--- src/rtl/calc_operand_seq_v.sv ---
// rtl/calc_operand_seq_v.sv - nibble-to-operand sequencer and result register around unsigned_calc_v
// Optional macro CALC_WRAP_FLAG_EN enables the below-zero wrap flag on o_wrap.
module calc_operand_seq_v #(
    parameter int HOLD_OPERANDS = 1
) (
    input  logic       i_clk,
    input  logic       i_rst,
    input  logic       i_nib_valid,
    input  logic [3:0] i_nib,
    output logic       o_nib_ready,
    output logic [3:0] o_au,
    output logic [3:0] o_bu,
    output logic [3:0] o_cu,
    input  logic [7:0] i_fu,
    output logic [7:0] o_res,
    output logic       o_res_valid,
    input  logic       i_res_ready,
    output logic       o_busy,
    output logic       o_wrap
);

    typedef enum logic [2:0] {
        S_A    = 3'd0,
        S_B    = 3'd1,
        S_C    = 3'd2,
        S_EVAL = 3'd3,
        S_OUT  = 3'd4
    } state_t;

    state_t state;
    state_t state_next;
    logic   accept;
    logic   res_take;

    // Handshake outputs decode straight from the state register, so i_res_ready never reaches o_nib_ready.
    assign o_nib_ready = (state == S_A) || (state == S_B) || (state == S_C);
    assign o_res_valid = (state == S_OUT);
    assign o_busy      = (state != S_A);
    assign accept      = i_nib_valid & o_nib_ready;
    assign res_take    = o_res_valid & i_res_ready;

    always_comb begin
        state_next = state;
        case (state)
            S_A:     if (accept) state_next = S_B;
            S_B:     if (accept) state_next = S_C;
            S_C:     if (accept) state_next = S_EVAL;
            S_EVAL:  state_next = S_OUT;
            S_OUT:   if (res_take) state_next = S_A;
            default: state_next = S_A;
        endcase
    end

    always_ff @(posedge i_clk) begin
        if (i_rst) begin
            state <= S_A;
            o_au  <= 4'd0;
            o_bu  <= 4'd0;
            o_cu  <= 4'd0;
            o_res <= 8'd0;
        end else begin
            state <= state_next;
            if (accept) begin
                case (state)
                    S_A:     o_au <= i_nib;
                    S_B:     o_bu <= i_nib;
                    S_C:     o_cu <= i_nib;
                    default: ;
                endcase
            end
            if (state == S_EVAL)
                o_res <= i_fu;
            if (res_take && (HOLD_OPERANDS == 0)) begin
                o_au <= 4'd0;
                o_bu <= 4'd0;
                o_cu <= 4'd0;
            end
        end
    end

`ifdef CALC_WRAP_FLAG_EN
    logic [7:0] pos_sum;
    logic [7:0] neg_sum;

    // 7a + 6c peaks at 195 and 3b at 45, so 8-bit sums never overflow.
    assign pos_sum = 8'd7 * {4'd0, o_au} + 8'd6 * {4'd0, o_cu};
    assign neg_sum = 8'd3 * {4'd0, o_bu};

    always_ff @(posedge i_clk) begin
        if (i_rst)
            o_wrap <= 1'b0;
        else if (state == S_EVAL)
            o_wrap <= (pos_sum < neg_sum);
    end
`else
    assign o_wrap = 1'b0;
`endif

endmodule

--- config.mk ---
export PLATFORM = ihp-sg13g2
export DESIGN_NAME = calc_operand_seq_v
export DESIGN_NICKNAME = d
export VERILOG_FILES = /design/src/rtl/calc_operand_seq_v.sv
export SDC_FILE = /design/constraint.sdc
export NUM_CORES = 1
export LEC_CHECK = 0
export BUFFER_PORTS_ARGS = -buffer_cell sg13g2_buf_2
export CAP_MARGIN = 25
export CORE_AREA = 20 20 83 86
export CTS_BUF_LIST = sg13g2_buf_8
export DETAILED_ROUTE_END_ITERATION = 8
export DIE_AREA = 0 0 103 106
export PLACE_DENSITY_LB_ADDON = 0.08
export SLEW_MARGIN = 20
export SYNTH_ARGS = -nofsm -noshare
export SYNTH_HDL_FRONTEND = slang
export SYNTH_SLANG_ARGS = --single-unit
export TNS_END_PERCENT = 20
--- constraint.sdc ---
create_clock -name i_clk -period 1.2 [get_ports i_clk]
set_clock_uncertainty 0.05 [all_clocks]
set_input_delay 0.06 -clock i_clk [delete_from_list [all_inputs] [get_ports i_clk]]
set_output_delay 0.06 -clock i_clk [all_outputs]
set_load 0.01 [all_outputs]
== After elaboration in Yosys (flattened, before gate mapping) ==
Index checks and enable logic that the tools add are counted.

* $mul: 0
* Equal/unequal tests: 8
* Reduce and logical (&&, ||, !) cells: 8
* Shift operators: 0
* Multiplexer cells: 5
* Add/subtract/negate cells: 0
* Divide/modulo/power cells: 0
* Bitwise logic cells: 2
* $lt $le $gt $ge: 0

{| class="wikitable"
|+ Operator list
! operator !! count
|-
| case mux 3 bit (5 select lines) || 1
|-
| 2-to-1 mux 3 bit || 4
|-
| == test 3 x 2 -> 1 bit, second input constant || 2
|-
| != test 2 bit, second input constant || 3
|-
| AND reduction 2 bit || 3
|-
| AND reduction 4 bit || 1
|-
| == test 3 x 1 -> 1 bit, second input constant || 1
|-
| == test 3 bit, second input constant || 1
|-
| zero test 3 bit || 1
|-
| nonzero test 3 bit || 1
|-
| AND 1 bit || 2
|-
| logical OR 1 bit || 2
|-
| != test 2 x 1 -> 1 bit, second input constant || 1
|}

* Output and inout bits: 24
* Memories: 0
* Bits in latches: 0
* Memory bits (read-only): 0
* RAM bits: 0
* Input port bits: 16
* Logic and storage cells: 28
* Flip-flop bits (word level): 23

== Logic depth before layout (Yosys ltp) ==
Gate-level depths: netlist of the first run.

* Depth in word-level cells: 6
* Mapped depth: 4
* Depth with buffers taken out: 3

== Worst setup path before layout of the first run ==
No wires, ideal clock.

* Path kind: reg2reg
* From: register state[2]
* To: register o_res[0]
* Buffers on the path: 1
* Clock period less this slack: 0.846 ns
* Stages on the path, launching flop included: 5
* Arrival time: 0.672 ns
* Data required time: 1.026 ns
* Slack: 0.354 ns
* Library setup time: 0.124 ns
* Cells stage by stage: dfrbpq_1 nand3b_1 buf_8 mux2_1 nor2b_1

* Word-level cells in the longest chain between the ends: 1

{| class="wikitable"
|+ RTL lines
! what !! line !! text
|-
| start: declaration || 30 || <nowiki>state_t state;</nowiki>
|-
| start signal: assignment || 62 || <nowiki>state <= state_next;</nowiki>
|-
| == test 3 x 2 -> 1 bit || 71 || <nowiki>if (state == S_EVAL)</nowiki>
|-
| end signal: assignment || 72 || <nowiki>o_res <= i_fu;</nowiki>
|-
| end: declaration || 15 || <nowiki>output logic [7:0] o_res,</nowiki>
|}

Every way passes these cells.
A chain may end at the register's enable or synchronous reset.

== Worst setup path after layout of the first run ==
* From: register state[2]
* To: register o_res[3]

Same word-level chain as after synthesis.

==> implementation parameters, run 1 <==
Parameter                              Value

STA
  Upper clock frequency limit    1042 MHz
  Tightest Pin Transition    155.8 ps
  Setup total negative slack    0 ps
  Final hold slack    76.61 ps
  Worst slew slack as a fraction of its limit    93.79%
  Final period util    79.95%
  Finish-stage setup viols    0
  Final hold violations    0
  Setup repair after global routing missed its margin    false
  Max-fanout violation count    0
  Clock period minus worst slack    959.4 ps
  Slew Limit Fails    0

Logic synthesis
  Number of standard cells after synthesis    94
  Ranking of synthesized cells by instance count    nor2b_1, dfrbpq_1, mux2_1
  Avg Cell Area, Syn    21.02 um^2
  Largest cells by area after synthesis    dfrbpq_1, mux2_1, nor2b_1
  Total of flip-flops plus latches after synthesis    23
  Most common cell in the synthesized netlist    nor2b_1
  Most used flip-flop cell after synthesis    dfrbpq_1
  Cell type contributing the most total cell area after synthesis    dfrbpq_1
  Area share of the largest cell type after synthesis    57.02%
  Area of the mapped netlist    1976 um^2
  Number of warnings reported in the yosys synthesis log    1
  Post-synthesis cell type count    17
  Share of the yosys chip area belonging to registers    57.02%

Floorplanning
  Y dimension of the die    106 um
  Tap cells    0
  Die area    10,920 um^2
  I/O pin count    40
  Horizontal die dimension    103 um
  Area inside the core boundary    3774 um^2
  Rows    16
  Effective utilization at floorplan    52.36%

Worst setup path
  Crit path max fanout    8
  Startpoint kind of the worst setup timing path    flip-flop
  Worst endpoint required time    1160 ps
  Crit path arrival time    920 ps
  Critical path start-end classification    flip-flop to flip-flop
  Flop-to-flop setup slack    240 ps
  Kind of end point of the critical path    flip-flop

CTS
  CTS H-Tree Depth    2
  Post-cts repair resize count    0
  Number of buffers on the longest clock path    2
  Clock latency at the later pin of the worst-skew pair    140 ps
  Buffer type at the clock tree root    buf_8
  Hold-fix buffers at CTS    0
  Number of buffers inserted during clock tree synthesis    5
  Post-CTS setup buffer count    0
  Clock slew at reported path FFs    30 ps
  CTS tree    done
  CTS Sinks    23

Finish
  Area added between synthesis and finish    30.21%
  Fin cells    158
  Area of all sequential standard cells    1127 um^2
  Number of fill cells    188
  Share of post-route cells with drive strength above 1    32.28%
  Nets    175
  Total area of multi-input combinational cells    763.9 um^2
  # diodes    0

Route
  Iter 0 DRT Violations    27
  Total number of vias    734
  Total Wirelength    3507 um
  Number of detailed-route iterations in the first pass    3
  WL/cell    22.20 um
  Post-route antenna net violation count    0
  Via density per instance    4.646
  DRC Markers    0

Placed design
  Count of buffers from port buffering    38
  Detailed placer's ending HPWL    2890 um
  Cells after DPL    152
  Global placement routability congestion    0.5223

Min path
  Path category of the worst min-delay check    input pin to flip-flop

Status
  Status    completed

GRT
  Remaining global-route overflow    0
  Global-route usage over all layers    4.749%
  Via count of the first global-routing pass    820
  Maximum number of pins on one net before global-route repair    9
  Antenna violations before repair    0
  First-pass GRT wire length    5421 um

Job
  Max capacitance violation total    0

Pwr
  Worst vdd rail ir drop    4.184 mV
  Static leakage    89.33 nW
  Total power divided by cell area    659.0 nW/um^2
## final cells by class
type                       count  share of cell area, %
clock buffer                   5                  4.584
inverter                       1                 0.2116
multi-input combinational     62                  29.69
timing repair buffer          42                  14.74
tie                           24                  6.770
sequential                    23                  43.79
clock inverter                 1                 0.2116
## sequential cells by signal, summed over array words and instances, names as in the netlist
name   flops
o_res      8
o_au       4
o_bu       4
o_cu       4
state      3
## kinds of logic after synthesis
family                 after synthesis  synth area share (%)
DFF                                 23                 57.02
other                                2                0.7346
muxes                               20                 18.37
AOI/OAI and AO/OA                    4                 1.837
and+or+nand+nor                     38                 18.46
buffers and inverters                7                 3.581
## stage by stage
stage	utilization (%)	instance area (um^2)	setup WS, ps	power, mW
floorplan	-	2136	353.8	1.165
global placement	64.90	2449	274.2	1.206
detailed placement	64.90	2449	250.5	1.209
CTS	68.17	2573	236.9	1.708
global route	68.17	2573	169.9	1.752
finish	68.17	2573	240.6	1.696
## layer usage
layer,GRT usage (%),vias up,wire (um)
Metal5,0,-,0
Metal4,0,0,26
Metal3,7.209,4,1508
Metal2,12.60,300,1972
Metal1,-,430,-
## worst max-delay path: stages, from the launching register on
cell and delay, ps:
dfrbpq_1 230, nand3b_1 150, buf_2 160, mux2_1 160
nor2b_1 90
## report_power, final
| group | switching (mW) | internal, mW |
|---|---|---|
| combinational | 0.0549 | 0.0659 |
| sequential | 0.00972 | 1.07 |
| clock | 0.186 | 0.310 |
| total | 0.251 | 1.44 |
## cell usage in the layout, fill, tap and decap left out, types with 4 or more instances in the layout
master / instances
a21oi_1: 4
buf_2: 41
buf_8: 5
dfrbpq_1: 23
mux2_1: 20
nor2b_1: 26
tiehi: 23
## path summary, 6_finish.rpt
kind,startpoint,endpoint,depth (start not counted)
max reg2reg,state[2],o_res[3],4
min,i_nib_valid,state[1],3
min reg2reg,state[2],state[1],1
max,state[2],o_res[3],4
No activity file was read; power rests on OpenSTA's default activity.
==> run 2: changes to the inputs <==
- clock period: 1.2 -> 1 ns (I/O delays scaled with it)
==> implementation parameters, run 2 (same netlist as run 1, synthesis figures left out) <==
Parameter                              Value

CTS
  Number of buffers on the longest clock path    2 (unchanged)
  Post-cts repair resize count    0 (unchanged)
  Buffer type at the clock tree root    buf_8
  CTS H-Tree Depth    2 (unchanged)
  Clock latency at the later pin of the worst-skew pair    140 ps (about the same)
  CTS Sinks    23 (unchanged)
  Clock slew at reported path FFs    30 ps (about the same)
  Post-CTS setup buffer count    0 (unchanged)
  Hold-fix buffers at CTS    0 (unchanged)
  Number of buffers inserted during clock tree synthesis    5 (unchanged)
  CTS tree    done

GRT
  Via count of the first global-routing pass    835 (+1.8%)
  Antenna violations before repair    0 (unchanged)
  Maximum number of pins on one net before global-route repair    9 (unchanged)
  First-pass GRT wire length    5421 um (unchanged)
  Remaining global-route overflow    0 (unchanged)
  Global-route usage over all layers    4.768% (+0.019 points)

STA
  Slew Limit Fails    0 (unchanged)
  Final hold violations    0 (unchanged)
  Final period util    93.03% (+13 points)
  Finish-stage setup viols    0 (unchanged)
  Setup repair after global routing missed its margin    false
  Worst slew slack as a fraction of its limit    93.94% (+0.15 points)
  Clock period minus worst slack    930.3 ps (-29.09 ps)
  Max-fanout violation count    0 (unchanged)
  Upper clock frequency limit    1075 MHz (+3.1%)
  Setup total negative slack    0 ps (unchanged)
  Tightest Pin Transition    152.0 ps (-3.740 ps)

Route
  Number of detailed-route iterations in the first pass    4 (+1)
  Post-route antenna net violation count    0 (unchanged)
  Iter 0 DRT Violations    19 (-30%)
  WL/cell    21.80 um (-1.8%)
  Total number of vias    755 (+2.9%)
  Total Wirelength    3510 um (about the same)
  DRC Markers    0 (unchanged)
  Via density per instance    4.689 (+0.94%)

Placed design
  Detailed placer's ending HPWL    2902 um (+0.41%)
  Global placement routability congestion    0.5229 (+0.11%)
  Count of buffers from port buffering    38 (unchanged)

Worst setup path
  Worst endpoint required time    970 ps (-190 ps)
  Crit path max fanout    7 (-1)
  Flop-to-flop setup slack    70 ps (-170 ps)
  Critical path start-end classification    flip-flop to flip-flop
  Kind of end point of the critical path    flip-flop
  Startpoint kind of the worst setup timing path    flip-flop
  Crit path arrival time    900 ps (-20 ps)

Pwr
  Static leakage    90.31 nW (+1.1%)
  Overall power after layout    2.041 mW (+20%)
  Worst vdd rail ir drop    7.503 mV (+79%)
  Total power divided by cell area    787.7 nW/um^2 (+20%)

Finish
  Nets    178 (+1.7%)
  Leading cell type in the layout, fill and taps excluded    buf_2
  Number of fill cells    178 (-5.3%)
  Register bank with the most flops    o_res
  Area of all sequential standard cells    1127 um^2 (unchanged)
  Max FFs per register    8 (unchanged)
  # diodes    0 (unchanged)
  Area added between synthesis and finish    31.13%
  Total area of multi-input combinational cells    763.9 um^2 (unchanged)
  Most frequent cells in the layout    buf_2, nor2b_1, dfrbpq_1, tiehi, mux2_1
  Share of post-route cells with drive strength above 1    30.43% (-1.8 points)

Floorplanning
  I/O pin count    40 (unchanged)
  Effective utilization at floorplan    52.36% (unchanged)
  Area inside the core boundary    3774 um^2 (unchanged)
  Tap cells    0 (unchanged)
  Die area    10,920 um^2 (unchanged)
  Horizontal die dimension    103 um (unchanged)
  Rows    16 (unchanged)
  Y dimension of the die    106 um (unchanged)

Status
  Status    completed

Job
  Max capacitance violation total    0 (unchanged)

Min path
  Path category of the worst min-delay check    input pin to flip-flop
[run 2: power breakdown]
part	total [mW]	internal (mW)	switching (mW)
registers	1.29	1.28	0.0116
clock network	0.601	0.372	0.229
logic	0.146	0.0791	0.0666
[run 2: path summary, 6_finish.rpt]
path         depth (start not counted)   startpoint        to
max                                  4     state[0]  o_res[4]
min                                  3  i_res_ready  state[2]
max reg2reg                          4     state[0]  o_res[4]
min reg2reg                          2      o_bu[3]   o_bu[3]
[run 2: critical path, stage by stage, from the launching register on]
cell,delay [ps]
dfrbpq_1,230
nand3b_1,120
buf_2,140
mux2_1,150
nor2b_1,100
[run 2: cell type report]
class,instances,area share [%]
repair buffers,45,15.34
clock inverters,1,0.2101
clock buffers,5,4.552
inverters,1,0.2101
flip-flops and latches,23,43.49
multi-input cells,62,29.48
tie cells,24,6.723
[run 2: metrics by stage]
stage                     setup slack (ps)  std cells  cell area [um^2]  util, %  hold WS, ps
final                                69.68        161              2591    68.65        63.94
after CTS                            66.45        161              2591    68.65        64.14
after detailed placement             81.05        155              2468    65.38        216.0
after floorplan                      153.8        116              2136        -        120.7
after global placement               129.3        155              2468    65.38        209.2
after global routing                 4.568        161              2591    68.65        75.57
[run 2: layer usage]
layer,wire length (um),share of wire [%],track usage (%)
Metal5,0,0,0
Metal3,1505,43,7.439
Metal2,1994,57,12.37
Metal4,10,0.28,0
==> run 3: changes to the inputs <==
- CORE_AREA: 20 20 83 86 -> 18 18 81 84
- DIE_AREA: 0 0 103 106 -> 0 0 99 102
==> implementation parameters, run 3 (same netlist as run 1, synthesis figures left out) <==
Parameter                              Value

Status
  Status    completed

Floorplanning
  Rows    17 (+1)
  Effective utilization at floorplan    49.28% (-3.1 points)
  I/O pin count    40 (unchanged)
  Die area    10,100 um^2 (-7.5%)
  Y dimension of the die    102 um (-3.8%)
  Tap cells    0 (unchanged)
  Area inside the core boundary    4010 um^2 (+6.2%)
  Horizontal die dimension    99 um (-3.9%)

Worst setup path
  Crit path arrival time    890 ps (about the same)
  Startpoint kind of the worst setup timing path    flip-flop
  Kind of end point of the critical path    flip-flop
  Worst endpoint required time    960 ps (about the same)
  Crit path max fanout    8 (+1)
  Reg-to-Reg End    o_res[0]
  Critical path start-end classification    flip-flop to flip-flop
  Flop-to-flop setup slack    80 ps (about the same)
  Worst flop-to-flop path startpoint    state[0]
  Number of cells on the worst reg-to-reg path    4 (unchanged)

Finish
  # diodes    0 (unchanged)
  Nets    177 (-0.56%)
  Share of post-route cells with drive strength above 1    30.63% (+0.19 points)
  Area added between synthesis and finish    31.04% (about the same)
  Max FFs per register    8 (unchanged)
  Leading cell type in the layout, fill and taps excluded    buf_2
  Register bank with the most flops    o_res
  Final cell area excluding filler cells    2589 um^2 (about the same)
  Most frequent cells in the layout    buf_2, nor2b_1, dfrbpq_1, tiehi, mux2_1

Job
  Max capacitance violation total    0 (unchanged)

Min path
  Hold depth    3 (unchanged)
  Path category of the worst min-delay check    input pin to flip-flop
  Worst hold start    i_res_ready
  Worst hold endpoint    state[2]

STA
  Worst slew slack as a fraction of its limit    93.80% (-0.14 points)
  Finish-stage setup viols    0 (unchanged)
  Final period util    92.17% (-0.86 points)
  Setup repair after global routing missed its margin    false
  Upper clock frequency limit    1085 MHz (+0.93%)
  Clock period minus worst slack    921.7 ps (-8.603 ps)
  Tightest Pin Transition    155.4 ps (+3.396 ps)
  Max-fanout violation count    0 (unchanged)
  Setup total negative slack    0 ps (unchanged)
  Slew Limit Fails    0 (unchanged)
  Final hold violations    0 (unchanged)

CTS
  Buffer type at the clock tree root    buf_8
  CTS tree    done
  Clock latency at the later pin of the worst-skew pair    140 ps (about the same)
  Clock slew at reported path FFs    30 ps (about the same)
  CTS Sinks    23 (unchanged)
  Number of buffers inserted during clock tree synthesis    5 (unchanged)
  Hold-fix buffers at CTS    0 (unchanged)
  Number of buffers on the longest clock path    2 (unchanged)
  Post-CTS setup buffer count    0 (unchanged)
  Post-cts repair resize count    0 (unchanged)
  CTS H-Tree Depth    2 (unchanged)

Route
  Total number of vias    779 (+3.2%)
  WL/cell    21.43 um (-1.7%)
  Number of detailed-route iterations in the first pass    4 (unchanged)
  Post-route antenna net violation count    0 (unchanged)
  Via density per instance    4.869 (+3.8%)
  DRC Markers    0 (unchanged)
  Iter 0 DRT Violations    37 (+18)
  Total Wirelength    3429 um (-2.3%)

Placed design
  Placed inst area    2460 um^2 (-0.29%)
  Detailed placer's ending HPWL    2840 um (-2.1%)
  Global placement routability congestion    0.4935 (-5.6%)
  Count of buffers from port buffering    38 (unchanged)

GRT
  Remaining global-route overflow    0 (unchanged)
  Global-route usage over all layers    5.163% (+0.39 points)
  Via count of the first global-routing pass    859 (+2.9%)
  Antenna violations before repair    0 (unchanged)
  First-pass GRT wire length    5500 um (+1.5%)
  Maximum number of pins on one net before global-route repair    9 (unchanged)

Pwr
  Worst vdd rail ir drop    6.439 mV (-14%)
  Total power divided by cell area    784.2 nW/um^2 (-0.44%)
  Static leakage    103.4 nW (+14%)
-- run 3: changes by cell type in the layout (fill, tap and decap cells not counted), sizes merged --
cell / previous run / this run
buf: 50 / 49
-- run 3: metrics by stage --
stage / worst slack [ps] / utilization [%] / power (mW) / std cells / hold slack (ps)
after global routing: 36.73 / 64.57 / 2.100 / 160 / 81.32
after CTS: 42.70 / 64.43 / 2.045 / 160 / 62.85
after global placement: 89.16 / 61.36 / 1.448 / 154 / 217.3
final: 78.28 / 64.57 / 2.030 / 160 / 71.96
after detailed placement: 46.16 / 61.36 / 1.450 / 154 / 213.4
after floorplan: 153.8 / - / 1.398 / 116 / 120.7
-- run 3: metal layers --
layer	track usage (%)	vias up	wire [um]
Metal3	7.804	14	1424
Metal4	0	0	68
Metal5	0	-	0
Metal2	13.40	334	1936
Metal1	-	431	-
-- run 3: final cells by class --
type / count / area, um^2
clock buffers: 5 / 117.9
repair buffers: 44 / 395.5
multi-input cells: 62 / 763.9
flip-flops and latches: 23 / 1127
inverters: 1 / 5.443
clock inverters: 1 / 5.443
tie cells: 24 / 174.2
fillers: 206 / 1421
-- run 3: worst max path at each step --
stage,slack [ps],from,depth (start not counted),to
CTS,40,state[0],4,o_res[0]
global placement,90,state[0],4,o_res[3]
global route,40,state[0],4,o_res[6]
floorplan,150,state[2],4,o_res[0]
detailed placement,50,state[0],4,o_res[0]
finish,80,state[0],4,o_res[0]
-- run 3: critical path, cell delays in order, from the launching register on --
cell and delay (ps):
dfrbpq_1 230, nand3b_1 140, buf_4 140, mux2_1 140, nor2b_1 100
-- run 3: report_power, final --
group / switching, mW / internal (mW)
clock network: 0.219 / 0.371
logic: 0.0671 / 0.0793
registers: 0.0107 / 1.28
